### src/rtl/disp_compose.sv
// Sprite compositor: turns VGA driver pixel requests into sprite ROM addresses and
// produces colour-keyed RGB, with the sync signals delayed by the same amount.
module disp_compose #(
  parameter int              X_W       = 10,
  parameter int              Y_W       = 10,
  parameter int              SPR_W     = 32,
  parameter int              SPR_H     = 32,
  parameter int              RD_DELAY  = 2,
  parameter int              RGB_W     = 12,
  parameter logic [RGB_W-1:0] BG_COLOR  = 12'h000,
  parameter logic [RGB_W-1:0] KEY_COLOR = 12'hF0F,
  localparam int             ADDR_W    = $clog2(SPR_W * SPR_H)
) (
  input  logic              clk,
  input  logic              rst,
  input  logic              h_sync_i,
  input  logic              v_sync_i,
  input  logic              disp_i,
  input  logic              req_i,
  input  logic [X_W-1:0]    req_x_i,
  input  logic [Y_W-1:0]    req_y_i,
  input  logic [X_W-1:0]    pos_x_i,
  input  logic [Y_W-1:0]    pos_y_i,
  output logic [ADDR_W-1:0] rom_addr_o,
  input  logic [RGB_W-1:0]  rom_data_i,
  output logic [RGB_W-1:0]  rgb_o,
  output logic              h_sync_o,
  output logic              v_sync_o,
  output logic [7:0]        frame_o
);

  localparam int L = RD_DELAY + 1;
  localparam logic [X_W:0] SPR_W_EXT = (X_W + 1)'(SPR_W);
  localparam logic [Y_W:0] SPR_H_EXT = (Y_W + 1)'(SPR_H);

  // Flag bit positions inside each pipeline stage
  localparam int F_HIT = 3;
  localparam int F_DISP = 2;
  localparam int F_HS = 1;
  localparam int F_VS = 0;

  logic              vs_prev_q;
  logic [X_W-1:0]    px_q, px_d;
  logic [Y_W-1:0]    py_q, py_d;
  logic [7:0]        frame_q, frame_d;
  logic [ADDR_W-1:0] addr_q, addr_d;
  logic [L-1:0][3:0] pipe_q;
  logic [3:0]        flags_d;
  logic [RGB_W-1:0]  rgb_q, rgb_d;
  logic              hs_q, vs_q;

  logic              capture;
  logic              hit;
  logic [X_W:0]      rx_ext, px_ext, dx;
  logic [Y_W:0]      ry_ext, py_ext, dy;

  assign capture = vs_prev_q & ~v_sync_i;

  // One extra bit so px+SPR_W past the screen edge clips instead of wrapping.
  assign rx_ext = {1'b0, req_x_i};
  assign px_ext = {1'b0, px_q};
  assign ry_ext = {1'b0, req_y_i};
  assign py_ext = {1'b0, py_q};
  assign dx     = rx_ext - px_ext;
  assign dy     = ry_ext - py_ext;

  // Uses the px/py held before any capture in this same cycle.
  assign hit = req_i
             && (rx_ext >= px_ext) && (rx_ext < px_ext + SPR_W_EXT)
             && (ry_ext >= py_ext) && (ry_ext < py_ext + SPR_H_EXT);

  always_comb begin
    px_d    = px_q;
    py_d    = py_q;
    frame_d = frame_q;
    if (capture) begin
      px_d    = pos_x_i;
      py_d    = pos_y_i;
      frame_d = frame_q + 8'd1;
    end
  end

  always_comb begin
    addr_d = '0;
    if (hit) begin
      addr_d = ADDR_W'(dy) * ADDR_W'(SPR_W) + ADDR_W'(dx);
    end
  end

  always_comb begin
    flags_d         = '0;
    flags_d[F_HIT]  = hit;
    flags_d[F_DISP] = disp_i;
    flags_d[F_HS]   = h_sync_i;
    flags_d[F_VS]   = v_sync_i;
  end

  // The last stage lines up with rom_data_i for the same pixel.
  always_comb begin
    rgb_d = BG_COLOR;
    if (!pipe_q[L-1][F_DISP]) begin
      rgb_d = '0;
    end else if (pipe_q[L-1][F_HIT] && (rom_data_i != KEY_COLOR)) begin
      rgb_d = rom_data_i;
    end
  end

  always_ff @(posedge clk) begin
    if (rst) begin
      vs_prev_q <= 1'b0;
      px_q      <= '0;
      py_q      <= '0;
      frame_q   <= '0;
      addr_q    <= '0;
      pipe_q    <= '0;
      rgb_q     <= '0;
      hs_q      <= 1'b0;
      vs_q      <= 1'b0;
    end else begin
      vs_prev_q <= v_sync_i;
      px_q      <= px_d;
      py_q      <= py_d;
      frame_q   <= frame_d;
      addr_q    <= addr_d;
      pipe_q    <= {pipe_q[L-2:0], flags_d};
      rgb_q     <= rgb_d;
      hs_q      <= pipe_q[L-1][F_HS];
      vs_q      <= pipe_q[L-1][F_VS];
    end
  end

  assign rom_addr_o = addr_q;
  assign rgb_o      = rgb_q;
  assign h_sync_o   = hs_q;
  assign v_sync_o   = vs_q;
  assign frame_o    = frame_q;

endmodule

### config.mk
export PLATFORM = asap7
export DESIGN_NAME = disp_compose
export DESIGN_NICKNAME = d
export VERILOG_FILES = /design/src/rtl/disp_compose.sv
export SDC_FILE = /design/constraint.sdc
export NUM_CORES = 1
export LEC_CHECK = 0
export ABC_AREA = 0
export BUFFER_PORTS_ARGS = -buffer_cell BUFx2_ASAP7_75t_R
export CORE_ASPECT_RATIO = 1.5
export CORE_UTILIZATION = 50
export CORNER = TC
export CTS_CLUSTER_SIZE = 28
export DETAILED_ROUTE_END_ITERATION = 12
export GPL_TIMING_DRIVEN = 1
export HOLD_SLACK_MARGIN = 8.0
export PLACE_DENSITY = 0.9
export SYNTH_ARGS = -nofsm -noshare
export SYNTH_HDL_FRONTEND = slang
export SYNTH_SLANG_ARGS = --single-unit
### constraint.sdc
# times in ps, capacitances in fF
create_clock -name clk -period 468 [get_ports clk]
set_input_delay 93.6 -clock clk [delete_from_list [all_inputs] [get_ports clk]]
set_output_delay 93.6 -clock clk [all_outputs]
set_load 2 [all_outputs]
**Yosys cells after proc, flatten, opt, wreduce, memory -nomap -nowiden**

Cells that the tools add are included.

- Output and inout port bits: 32
- Register bits after elaboration: 65
- Input port bits: 58

- Reduce and logical (&&, ||, !) cells: 7
- Bitwise operators: 5
- Order comparisons: 4
- Equal/unequal tests: 1
- Add/sub/neg operators: 6

Operators by type and width:

| kind | number |
|---|---|
| adder 10 x 6 -> 11 bit (second input constant) | 2 |
| < comparator 10 x 11 -> 1 bit | 2 |
| >= comparator 10 bit | 2 |
| != test 12 bit (second input constant) | 1 |
| adder 10 bit | 1 |
| subtractor 10 bit | 1 |
| adder 8 x 1 -> 8 bit (second input constant) | 1 |
| logical AND 1 bit | 5 |
| subtractor 5 bit | 1 |
| NOT 1 bit | 4 |
| OR reduction 3 bit | 1 |
| OR reduction 2 bit | 1 |
| AND 1 bit | 1 |

**Logic depth before layout (Yosys ltp)**

Gate-level depths: netlist of the first run.

- Word-level depth: 7
- Depth in mapped cells: 11
- Gate-level depth less buffers: 11

**Least setup slack after synthesis of the first run**

No wires, ideal clock.

- Kind: input -> register
- Start: in req_y_i[0]
- End: reg addr_q[9], in the netlist rom_addr_o[9]
- Stages on the path: 9
- Library setup time: 20.1 ps
- Arrival: 444.2 ps
- Required time: 447.9 ps
- Setup slack: 3.7 ps
- Cell sequence: OR2x2 > FAx1 > FAx1 > AO32x1 > AO21x1 > OA21x2 > AOI221x1 > OA21x2 > OA211x2

- Word-level cells in the longest chain between the ends: 5
- Elaborated cells between the ends (all ways): 8
- Those cells by class: add/sub: 2; order compare: 2; bitwise: 1; reduce/logical: 3

Ends and longest elaborated chain:

| what | line | source |
|---|---|---|
| from (decl) | 21 | `input logic [Y_W-1:0] req_y_i,` |
| parallel branches: the longest is 5 deep, another holds adder 10 bit | -- |  |
| to (signal assigned) | 124 | `addr_q <= addr_d;` |
| to (decl) | 46 | `logic [ADDR_W-1:0] addr_q, addr_d;` |

Parallel ways; which one is timed is not known.
A chain may end at the register's enable or synchronous reset.

**Final worst setup path of the first run**

- Start: reg py_q[0]
- End: reg addr_q[9], in the netlist rom_addr_o[9]

- Word-level cells in the longest chain between the ends: 5
- Elaborated cells between the ends (all ways): 9
- Those cells by class: add/sub: 3; order compare: 2; bitwise: 1; reduce/logical: 3

Ends and longest elaborated chain:

| what | line | source |
|---|---|---|
| from (decl) | 44 | `logic [Y_W-1:0] py_q, py_d;` |
| from (signal assigned) | 122 | `py_q <= py_d;` |
| adder 10 x 6 -> 11 bit or >= comparator 10 bit (tied branches) | 70 | `&& (ry_ext >= py_ext) && (ry_ext < py_ext + SPR_H_EXT);` |
| < comparator 10 x 11 -> 1 bit or logical AND 1 bit (tied branches) | 70 |  |
| logical AND 1 bit | 70 |  |
| NOT 1 bit (no source line) | -- |  |
| OR reduction 2 bit (no source line) | -- |  |

Parallel ways exist; a longest one is shown, timed or not.

==> run_results.csv, run 1 <==
group,metric,value,unit
timing,whs,45.13,ps
layout,drive_gt1_share,47.86,%
global_route,overflow,0,
timing,slew_viol_final,0,
routing,num_vias,3527,
yosys,synth-seq-cells,64,
cts,clk_latency,64,ps
cts,cts_resized,0,
yosys,yosysWarnings,1,
yosys,async_flop_share,0,%
cts,cts_buffers,9,
setup_path,end_kind,"flop",
setup_path,criticalPathCategory,"flop to flop",
setup_path,crit_arrival,466,ps
setup_path,ff2ff_path_depth,10,
floorplanning,die_y,14.44,microns
setup_path,startpoint_type,"flop",
cts,cts_htree_levels,3,
yosys,syn_nets,464,
timing,max_freq,2412,MHz
timing,period_needed,414.6,ps
timing,rsz0062_at_grt,"false",
floorplanning,core_area,100.4,sq um
timing,max-slew-margin-rel,42.68,%
yosys,synth_flop_cell,"DFFHQNx1",
setup_path,critPathLaunch,"py_q[0]",
placed_design,placed_cell_area,59.15,sq um
layout,num_antenna_cells,0,
routing,drc,0,
cts,clock_sinks,64,
routing,post_drt_wl_per_cell,1.592,microns
cts,cts_tree,"built",
floorplanning,start_util,51.39,%
pwr,ir_drop,2050,uV
cts,cts_root_buffer,"BUFx4",
cts,clk_pin_slew,25,ps
global_route,grtUsageTotal,7.716,%
routing,via_per_inst,6.071,
pwr,p_per_area,6731,mW/mm^2
timing,fin_crit_sh,88.59,%
routing,drt_wl_total,925,microns
timing,final_hold_viol_count,0,
setup_path,crit_end,"rom_addr_o[9]",
routing,drt_iter0_drc,70,
flow_run,drv_cap,0,
placed_design,gp_congestion,0.5138,
placed_design,io_buffers,89,
timing,worst_slew_pin_slew,183.4,ps
layout,syn_to_final_growth,20.12,%
routing,first_pass_iters,4,
timing,setup_tns,0,ps
yosys,syn-cell-area,51.58,sq um
yosys,syn_avg_cell_area,0.1299,sq um
yosys,syn_inst,397,
timing,setup_viol,0,
layout,nets,553,
global_route,grt_max_degree,42,
placed_design,detailed_place_hpwl,746.7,microns
setup_path,critPathMaxFanout,4,
layout,fin_area,61.97,sq um
yosys,synth_cell_types,39,
worst_hold_path,hold_path_class,"flop to flop",
floorplanning,num_io_pins,90,
layout,post-route-util,61.73,%
setup_path,r2r_end,"rom_addr_o[9]",
timing,skew,4.783,ps
setup_path,regToRegSetupSlack,53,ps
setup_path,r2r-start,"py_q[0]",
yosys,ys_seq_area_share,36.18,%
floorplanning,fp-row-count,45,
run_status,status,"completed",
global_route,grt_pass1_vias,3567,
cts,postCtsHoldBufs,0,
global_route,grt_pass1_wl,1491,microns
routing,ant_nets,0,
floorplanning,dieArea,148.6,sq um
floorplanning,die-width,10.29,microns
setup_path,cp_data_required_time,519,ps
pwr,p_leak,52.43,nW
cts,clock_path_buffers,2,
[registers in the layout, indices dropped and copies added, names as in the netlist]
name,cells
frame_o,8
pipe_q,12
v_sync_o,1
py_q,10
rom_addr_o,10
h_sync_o,1
px_q,10
rgb_o,12
[how the worst min path moves through the flow]
stage               from   endpoint  slack (ps)  cells after the start
2_1_floorplan  pipe_q[9]   h_sync_o          49                      1
3_3_place_gp   pipe_q[1]  pipe_q[5]          49                      1
3_5_place_dp   pipe_q[1]  pipe_q[5]          50                      1
4_1_cts         h_sync_i  pipe_q[1]          44                      2
5_1_grt           disp_i  pipe_q[2]          43                      2
6_report       pipe_q[1]  pipe_q[5]          45                      1
[critical path, stage by stage (launching register included)]
cell      delay [ps]
DFFHQNx1          67
OR2x2             32
FAx1              69
FAx1              53
BUFx3             27
AO32x1            29
AO21x1            23
OA21x2            26
AOI221x1          22
OA21x2            28
OA211x2           25
[Yosys cell counts, types with 2 or more instances]
cell type	instances	area share, %
OAI21x1	5	1.1
AND5x1	2	0.45
XOR2x2	9	2.8
AOI21x1	2	0.45
AOI211x1	3	1.0
OA22x2	2	0.57
BUFx3	5	0.85
INVx1	62	5.3
NAND2x1	33	5.6
XNOR2x2	17	5.3
OA222x2	2	0.68
AO221x1	3	0.85
BUFx2	12	1.7
OR3x1	8	1.4
OR4x1	2	0.40
AND3x1	19	3.2
DFFHQNx1	64	36
AO22x1	4	1.0
NOR2x1	18	3.1
AO21x1	13	2.2
MAJx2	8	2.0
FAx1	9	3.6
OA211x2	34	7.7
OR4x2	2	0.45
AO32x1	3	0.68
OA21x2	5	0.99
BUFx6f	4	1.1
AND2x2	29	4.9
OR2x2	8	1.4
[cells by family (layout without fill, tap and decap cells)]
logic type,Yosys count,after routing,share of synthesized area [%]
AND/OR/NAND/NOR,124,124,21.62
XOR/XNOR,27,27,8.423
adder cells (fa/ha/maj),18,18,5.879
buffers and inverters,84,178,9.045
AO/OA/AOI/OAI,80,80,18.85
flip-flops,64,64,36.18
[cell usage in the layout, fill, tap and decap left out, types with 3 or more instances in the layout]
cell type and count:
NAND2x1 33, AND2x2 29, BUFx3 10, AO32x1 3, OAI21x1 5, MAJx2 8
BUFx2 89, AO221x1 3, OA21x2 5, BUFx4 9, AO22x1 4, FAx1 9
XNOR2x2 17, AOI211x1 3, NOR2x1 18, AND3x1 19, OR3x1 8, INVx1 62
AO21x1 13, XOR2x2 9, OR2x2 8, OA211x2 34, DFFHQNx1 64
[power breakdown]
part | internal, mW | switching [mW] | total [mW]
sequential | 0.166 | 0.00622 | 0.172
combinational | 0.0610 | 0.0445 | 0.106
clock | 0.0714 | 0.0682 | 0.140
[layout make-up]
| class | count | area (sq um) |
|---|---|---|
| well taps | 90 | 2.624 |
| multi-input cells | 249 | 28.26 |
| clock inverters | 5 | 0.7290 |
| repair buffers | 99 | 7.363 |
| flip-flops and latches | 64 | 18.66 |
| inverters | 63 | 2.770 |
| fillers | 494 | 38.42 |
| clock buffers | 11 | 1.560 |
[repair_timing]
action / 4_1_cts / 5_1_grt
setup buffers: 4 / 2
pin swaps: 1 / 1
endpoints found under the setup margin: 2 / 1
[per-stage QoR]
step	instances	power, mW	setup WS (ps)
CTS	579	0.4161	9.850
floorplan	397	0.2610	3.703
global route	581	0.4276	37.89
global placement	559	0.2773	-51.13
finish	581	0.4171	53.42
detailed placement	559	0.2792	-61.34
[per-layer routing]
metal / GRT usage [%] / wire (microns) / vias to the layer above
M1: - / - / 1470
M2: 12.67 / 289 / 1840
M3: 16.83 / 487 / 154
M4: 2.291 / 53 / 63
M5: 5.887 / 94 / 0
M6: 0 / 0 / 0
M7: 0 / 0 / -
Note: power is estimated with default switching activity, not from simulation.
==> run 2, diff against run 1 <==
--- a/config.mk
+++ b/config.mk
@@ -8,13 +8,13 @@
 export ABC_AREA = 0
 export BUFFER_PORTS_ARGS = -buffer_cell BUFx2_ASAP7_75t_R
 export CORE_ASPECT_RATIO = 1.5
-export CORE_UTILIZATION = 50
+export CORE_UTILIZATION = 60
 export CORNER = TC
 export CTS_CLUSTER_SIZE = 28
 export DETAILED_ROUTE_END_ITERATION = 12
 export GPL_TIMING_DRIVEN = 1
 export HOLD_SLACK_MARGIN = 8.0
-export PLACE_DENSITY = 0.9
+export PLACE_DENSITY = 0.95
 export SYNTH_ARGS = -nofsm -noshare
 export SYNTH_HDL_FRONTEND = slang
 export SYNTH_SLANG_ARGS = --single-unit
==> constraint.sdc (replaced) <==
# times in ps, capacitances in fF
create_clock -name clk -period 510 [get_ports clk]
set_input_delay 102 -clock clk [delete_from_list [all_inputs] [get_ports clk]]
set_output_delay 102 -clock clk [all_outputs]
set_load 2 [all_outputs]
==> run_results.csv, run 2 (synthesized netlist as in run 1, its figures left out) <==
group,metric,value,unit
run_status,status,"completed",
routing,ant_nets,0,
global_route,grt_pass1_wl,1472,microns
setup_path,slowest_stage,"FAx1",
layout,final_cell_mix,"BUFx2 (89), DFFHQNx1 (64), INVx1 (62)",
timing,final_hold_viol_count,0,
routing,post_drt_wl_per_cell,1.578,microns
setup_path,crit_family,"adder cells",
layout,layout_commonest_cell,"BUFx2",
pwr,p_leak,50.80,nW
cts,clk_pin_slew,24,ps
routing,first_pass_iters,3,
global_route,grt_pass1_vias,3546,
floorplanning,die-width,9.570,microns
layout,num_antenna_cells,0,
placed_design,detailed_place_hpwl,718.9,microns
setup_path,criticalPathCategory,"flop to flop",
flow_run,drv_cap,0,
cts,postCtsHoldBufs,0,
setup_path,startpoint_type,"flop",
timing,rsz0062_at_grt,"false",
setup_path,slowest_delay,117,ps
timing,skew,3.986,ps
routing,drc,0,
timing,period_needed,460.2,ps
layout,post-route-util,72.64,%
timing,worst_slew_pin_slew,179.4,ps
timing,slew_viol_final,0,
floorplanning,start_util,62.08,%
placed_design,gp_congestion,0.5307,
cts,cts_htree_levels,3,
floorplanning,num_io_pins,90,
routing,num_vias,3545,
timing,setup_viol,0,
routing,via_per_inst,6.285,
routing,wl_m3,463,microns
cts,cts_root_buffer,"BUFx4",
floorplanning,core_area,83.09,sq um
layout,syn_to_final_growth,17.02,%
routing,wl_m2,272,microns
global_route,grt_max_degree,42,
cts,cts_tree,"built",
pwr,p_per_area,5895,mW/mm^2
placed_design,place_inst,548,
setup_path,end_kind,"flop",
routing,m4_length,79,microns
timing,fin_ws,49.81,ps
routing,drt_wl_total,890,microns
worst_hold_path,hold_path_class,"flop to flop",
setup_path,worst-path-buf-inv,0,
cts,clock_path_buffers,2,
pwr,ir_drop,2206,uV
layout,drive_gt1_share,46.89,%
floorplanning,fp-row-count,41,
setup_path,crit_arrival,517,ps
cts,clk_latency,63,ps
timing,max_freq,2173,MHz
cts,cts_resized,0,
timing,max-slew-margin-rel,43.93,%
global_route,overflow,0,
layout,layoutNonFillerInstCount,564,
timing,fin_crit_sh,90.23,%
layout,nets,544,
setup_path,cp_data_required_time,567,ps
setup_path,path_cells,"OR2x2 -> FAx1 -> XNOR2x2 -> XNOR2x2 -> FAx1 -> AND2x2 -> AO21x1 -> AO22x1 -> OA211x2",
cts,cts_setup_buffers,0,
routing,drt_iter0_drc,68,
placed_design,io_buffers,89,
floorplanning,die_y,13.36,microns
cts,cts_buffers,9,
global_route,grtUsageTotal,8.978,%
placed_design,post-place-ws,-1.674,ps
cts,clock_sinks,64,
setup_path,critPathMaxFanout,6,
floorplanning,dieArea,127.8,sq um
run 2: changes by cell type in the layout (fill, tap and decap cells not counted):
| cell | delta |
|---|---|
| BUFx4f | +1 |
| BUFx3 | -9 |
| CKINVDCx5p33 | -1 |
| INVx5 | +1 |
| INVx6 | -1 |
| INVx3 | +1 |
| BUFx24 | -1 |
run 2: path summary, 6_finish.rpt:
path                                      end  depth (start not counted)  startpoint  slack (ps)
worst max-delay path            rom_addr_o[8]                          9     py_q[0]          50
worst min-delay path                pipe_q[7]                          1   pipe_q[3]          45
worst max register to register  rom_addr_o[8]                          9     py_q[0]          50
worst min register to register      pipe_q[7]                          1   pipe_q[3]          45
run 2: metrics by stage:
stage | setup TNS, ps | power, mW | hold slack [ps] | instance area (sq um)
2_1_floorplan | 0 | 0.2396 | 48.86 | 51.58
3_3_place_gp | 0 | 0.2518 | 49.42 | 58.66
4_1_cts | 0 | 0.3573 | 45.98 | 60.36
5_1_grt | 0 | 0.3664 | 48.76 | 60.36
3_5_place_dp | -1.674 | 0.2541 | 49.49 | 58.66
6_report | 0 | 0.3558 | 45.39 | 60.36
run 2: final cells by class:
cell class	instances	area (sq um)
multi-input combinational	249	28.26
fill	416	22.73
sequential	64	18.66
timing repair buffer	90	6.576
inverter	63	2.770
tap	82	2.391
clock buffer	11	1.239
clock inverter	5	0.4666
run 2: report_power, final:
group / internal [mW] / leakage [nW] / switching [mW]
registers: 0.152 / 14.1 / 0.00563
clock network: 0.0488 / 2.08 / 0.0588
logic: 0.0507 / 34.6 / 0.0398
run 2: routing by layer:
layer	up-vias	part of all wire [%]	track usage, %
M7	-	0	0
M6	0	0	0
M5	0	8.4	5.992
M4	65	8.9	3.257
M3	189	52	19.06
M2	1840	31	15.61
M1	1451	-	-
==> run 3, diff against run 2 <==
==> config.mk (replaced) <==
export PLATFORM = asap7
export DESIGN_NAME = disp_compose
export DESIGN_NICKNAME = d
export VERILOG_FILES = /design/src/rtl/disp_compose.sv
export SDC_FILE = /design/constraint.sdc
export NUM_CORES = 1
export LEC_CHECK = 0
export ABC_AREA = 1
export CORE_ASPECT_RATIO = 1.5
export CORE_UTILIZATION = 63
export CORNER = TC
export CTS_CLUSTER_SIZE = 28
export DETAILED_ROUTE_END_ITERATION = 12
export DONT_BUFFER_PORTS = 1
export GPL_TIMING_DRIVEN = 1
export HOLD_SLACK_MARGIN = 8.0
export PLACE_DENSITY = 0.93
export SYNTH_ARGS = -nofsm -noshare
export SYNTH_HDL_FRONTEND = slang
export SYNTH_SLANG_ARGS = --single-unit
==> constraint.sdc (replaced) <==
# times in ps, capacitances in fF
create_clock -name clk -period 490 [get_ports clk]
set_input_delay 98 -clock clk [delete_from_list [all_inputs] [get_ports clk]]
set_output_delay 98 -clock clk [all_outputs]
set_load 2 [all_outputs]
==> run_results.csv, run 3 <==
group,metric,value,unit
cts,cts_tree,"built",
routing,post_drt_wl_per_cell,1.631,microns
layout,post-route-util,67.69,%
setup_path,r2r_end,"rom_addr_o[9]",
global_route,grt_pass1_vias,3150,
floorplanning,dieArea,124.3,sq um
cts,cts_setup_buffers,0,
layout,layout_commonest_cell,"INVx1",
worst_hold_path,hold-path-cell-count,1,
pwr,p_leak,43.78,nW
timing,rsz0062_at_grt,"false",
setup_path,criticalPathCategory,"flop to flop",
yosys,async_flop_share,0,%
layout,nets,481,
timing,whs,25.38,ps
timing,final_hold_viol_count,0,
worst_hold_path,hold_end,"h_sync_o",
layout,fillers,428,
layout,final_cell_mix,"INVx1 (72), DFFHQNx1 (64), NOR2x1 (49)",
yosys,synthTopCellsByArea,"DFFHQNx1 (36%), NOR2x1 (8.2%), INVx1 (6.0%), NAND2x1 (6.0%), XOR2x2 (5.5%)",
yosys,synth_flop_cell,"DFFHQNx1",
yosys,ys_seq_area_share,35.65,%
timing,skew,4.630,ps
routing,first_pass_iters,4,
routing,via_per_inst,5.996,
yosys,syn_avg_cell_area,0.1270,sq um
timing,max-slew-margin-rel,60.74,%
layout,layoutNonFillerInstCount,501,
setup_path,critPathMaxFanout,3,
timing,period_needed,466.2,ps
yosys,synth-seq-cells,64,
yosys,synth_common_cells,"INVx1 (72), DFFHQNx1 (64), NOR2x1 (49)",
setup_path,crit_arrival,516,ps
setup_path,regToRegSetupSlack,24,ps
timing,worst_slew_pin_slew,125.6,ps
yosys,synth_top_cell_area_share,35.65,%
layout,syn_to_final_growth,5.906,%
floorplanning,core_area,81.90,sq um
timing,setup_tns,0,ps
cts,clock_sinks,64,
cts,clk_latency,63,ps
routing,drc,0,
yosys,synth_cell_types,37,
cts,cts_root_buffer,"BUFx4",
floorplanning,die-width,9.442,microns
cts,cts_resized,0,
routing,num_vias,3004,
global_route,grt_pass1_wl,1338,microns
yosys,syn-cell-area,52.34,sq um
timing,max_freq,2145,MHz
pwr,p_per_area,6507,mW/mm^2
cts,clk_pin_slew,25,ps
worst_hold_path,hold_path_class,"input port to flop",
layout,num_antenna_cells,0,
floorplanning,fp-row-count,41,
cts,cts_buffers,9,
yosys,synth_most_common_cell,"INVx1",
floorplanning,start_util,63.91,%
global_route,grt_max_degree,27,
setup_path,r2r-start,"py_q[0]",
routing,drt_iter0_drc,36,
setup_path,ff2ff_path_depth,12,
yosys,syn_nets,479,
yosys,syn_inst,412,
cts,postCtsHoldBufs,0,
timing,setup_viol,0,
global_route,grtUsageTotal,8.467,%
placed_design,io_buffers,0,
floorplanning,num_io_pins,90,
setup_path,critPathLaunch,"py_q[0]",
setup_path,end_kind,"flop",
cts,clock_path_buffers,2,
timing,slew_viol_final,0,
routing,drt_wl_total,817,microns
layout,drive_gt1_share,32.22,%
routing,ant_nets,0,
setup_path,startpoint_type,"flop",
floorplanning,die_y,13.16,microns
pwr,ir_drop,2387,uV
cts,cts_htree_levels,3,
setup_path,cp_data_required_time,539,ps
flow_run,drv_cap,0,
timing,fin_crit_sh,95.14,%
placed_design,place_inst,485,
run_status,status,"completed",
global_route,overflow,0,
worst_hold_path,hp-start,"rst",
placed_design,gp_congestion,0.5415,
placed_design,detailed_place_hpwl,682.5,microns
yosys,synth_top_area_cell,"DFFHQNx1",
yosys,yosysWarnings,1,
[run 3: worst max-delay path by stage]
stage	cells after the start	slack (ps)	endpoint
floorplan	12	29	rom_addr_o[9]
global route	12	5	rom_addr_o[9]
CTS	12	24	rom_addr_o[9]
detailed placement	12	1	rom_addr_o[9]
finish	12	24	rom_addr_o[9]
global placement	12	13	rom_addr_o[9]
[run 3: through the flow]
stage | instance area [sq um] | worst slack [ps] | total power, mW
global route | 55.43 | 5.242 | 0.3713
finish | 55.43 | 23.84 | 0.3607
global placement | 53.83 | 13.11 | 0.2582
CTS | 55.43 | 23.62 | 0.3628
detailed placement | 53.83 | 0.9528 | 0.2603
floorplan | 52.34 | 29.26 | 0.2560
[run 3: kinds of logic (layout without fill, tap and decap cells)]
kind of cell | after synthesis | after routing | share of synthesized area (%)
and+or+nand+nor | 145 | 145 | 26.99
buffers and inverters | 88 | 95 | 8.663
AOI/OAI and AO/OA | 76 | 76 | 16.13
DFF | 64 | 64 | 35.65
xor gates and xnor gates | 27 | 27 | 8.301
adders and majority gates | 12 | 12 | 4.262
[run 3: layer usage]
layer / track usage, % / wire (microns) / vias to the layer above
M3: 18.18 / 417 / 147
M1: - / - / 1253
M4: 4.741 / 95 / 54
M5: 5.310 / 74 / 0
M2: 13.25 / 231 / 1550
M7: 0 / 0 / -
M6: 0 / 0 / 0
[run 3: final cells by class]
class	count	area [sq um]	area share, %
clock buffers	9	0.9185	1.657
well taps	82	2.391	4.314
multi-input cells	260	29.15	52.58
flip-flops and latches	64	18.66	33.67
clock inverters	7	0.6853	1.236
repair buffers	2	0.1750	0.3156
inverters	77	3.455	6.234
[run 3: report_power, final]
group	switching, mW	internal [mW]	total [mW]
clock	0.0658	0.0414	0.107
sequential	0.00457	0.158	0.163
combinational	0.0456	0.0450	0.0907
[run 3: worst max-delay path: stages (launching register included)]
cell and delay, ps:
DFFHQNx1 67, NOR2x1 23, INVx1 17, FAx1 63
FAx1 94, XOR2x2 54, INVx1 18, OR3x1 32
AND2x2 22, OAI21x1 10, AOI21x1 13, XOR2x2 28
NOR2x1 11
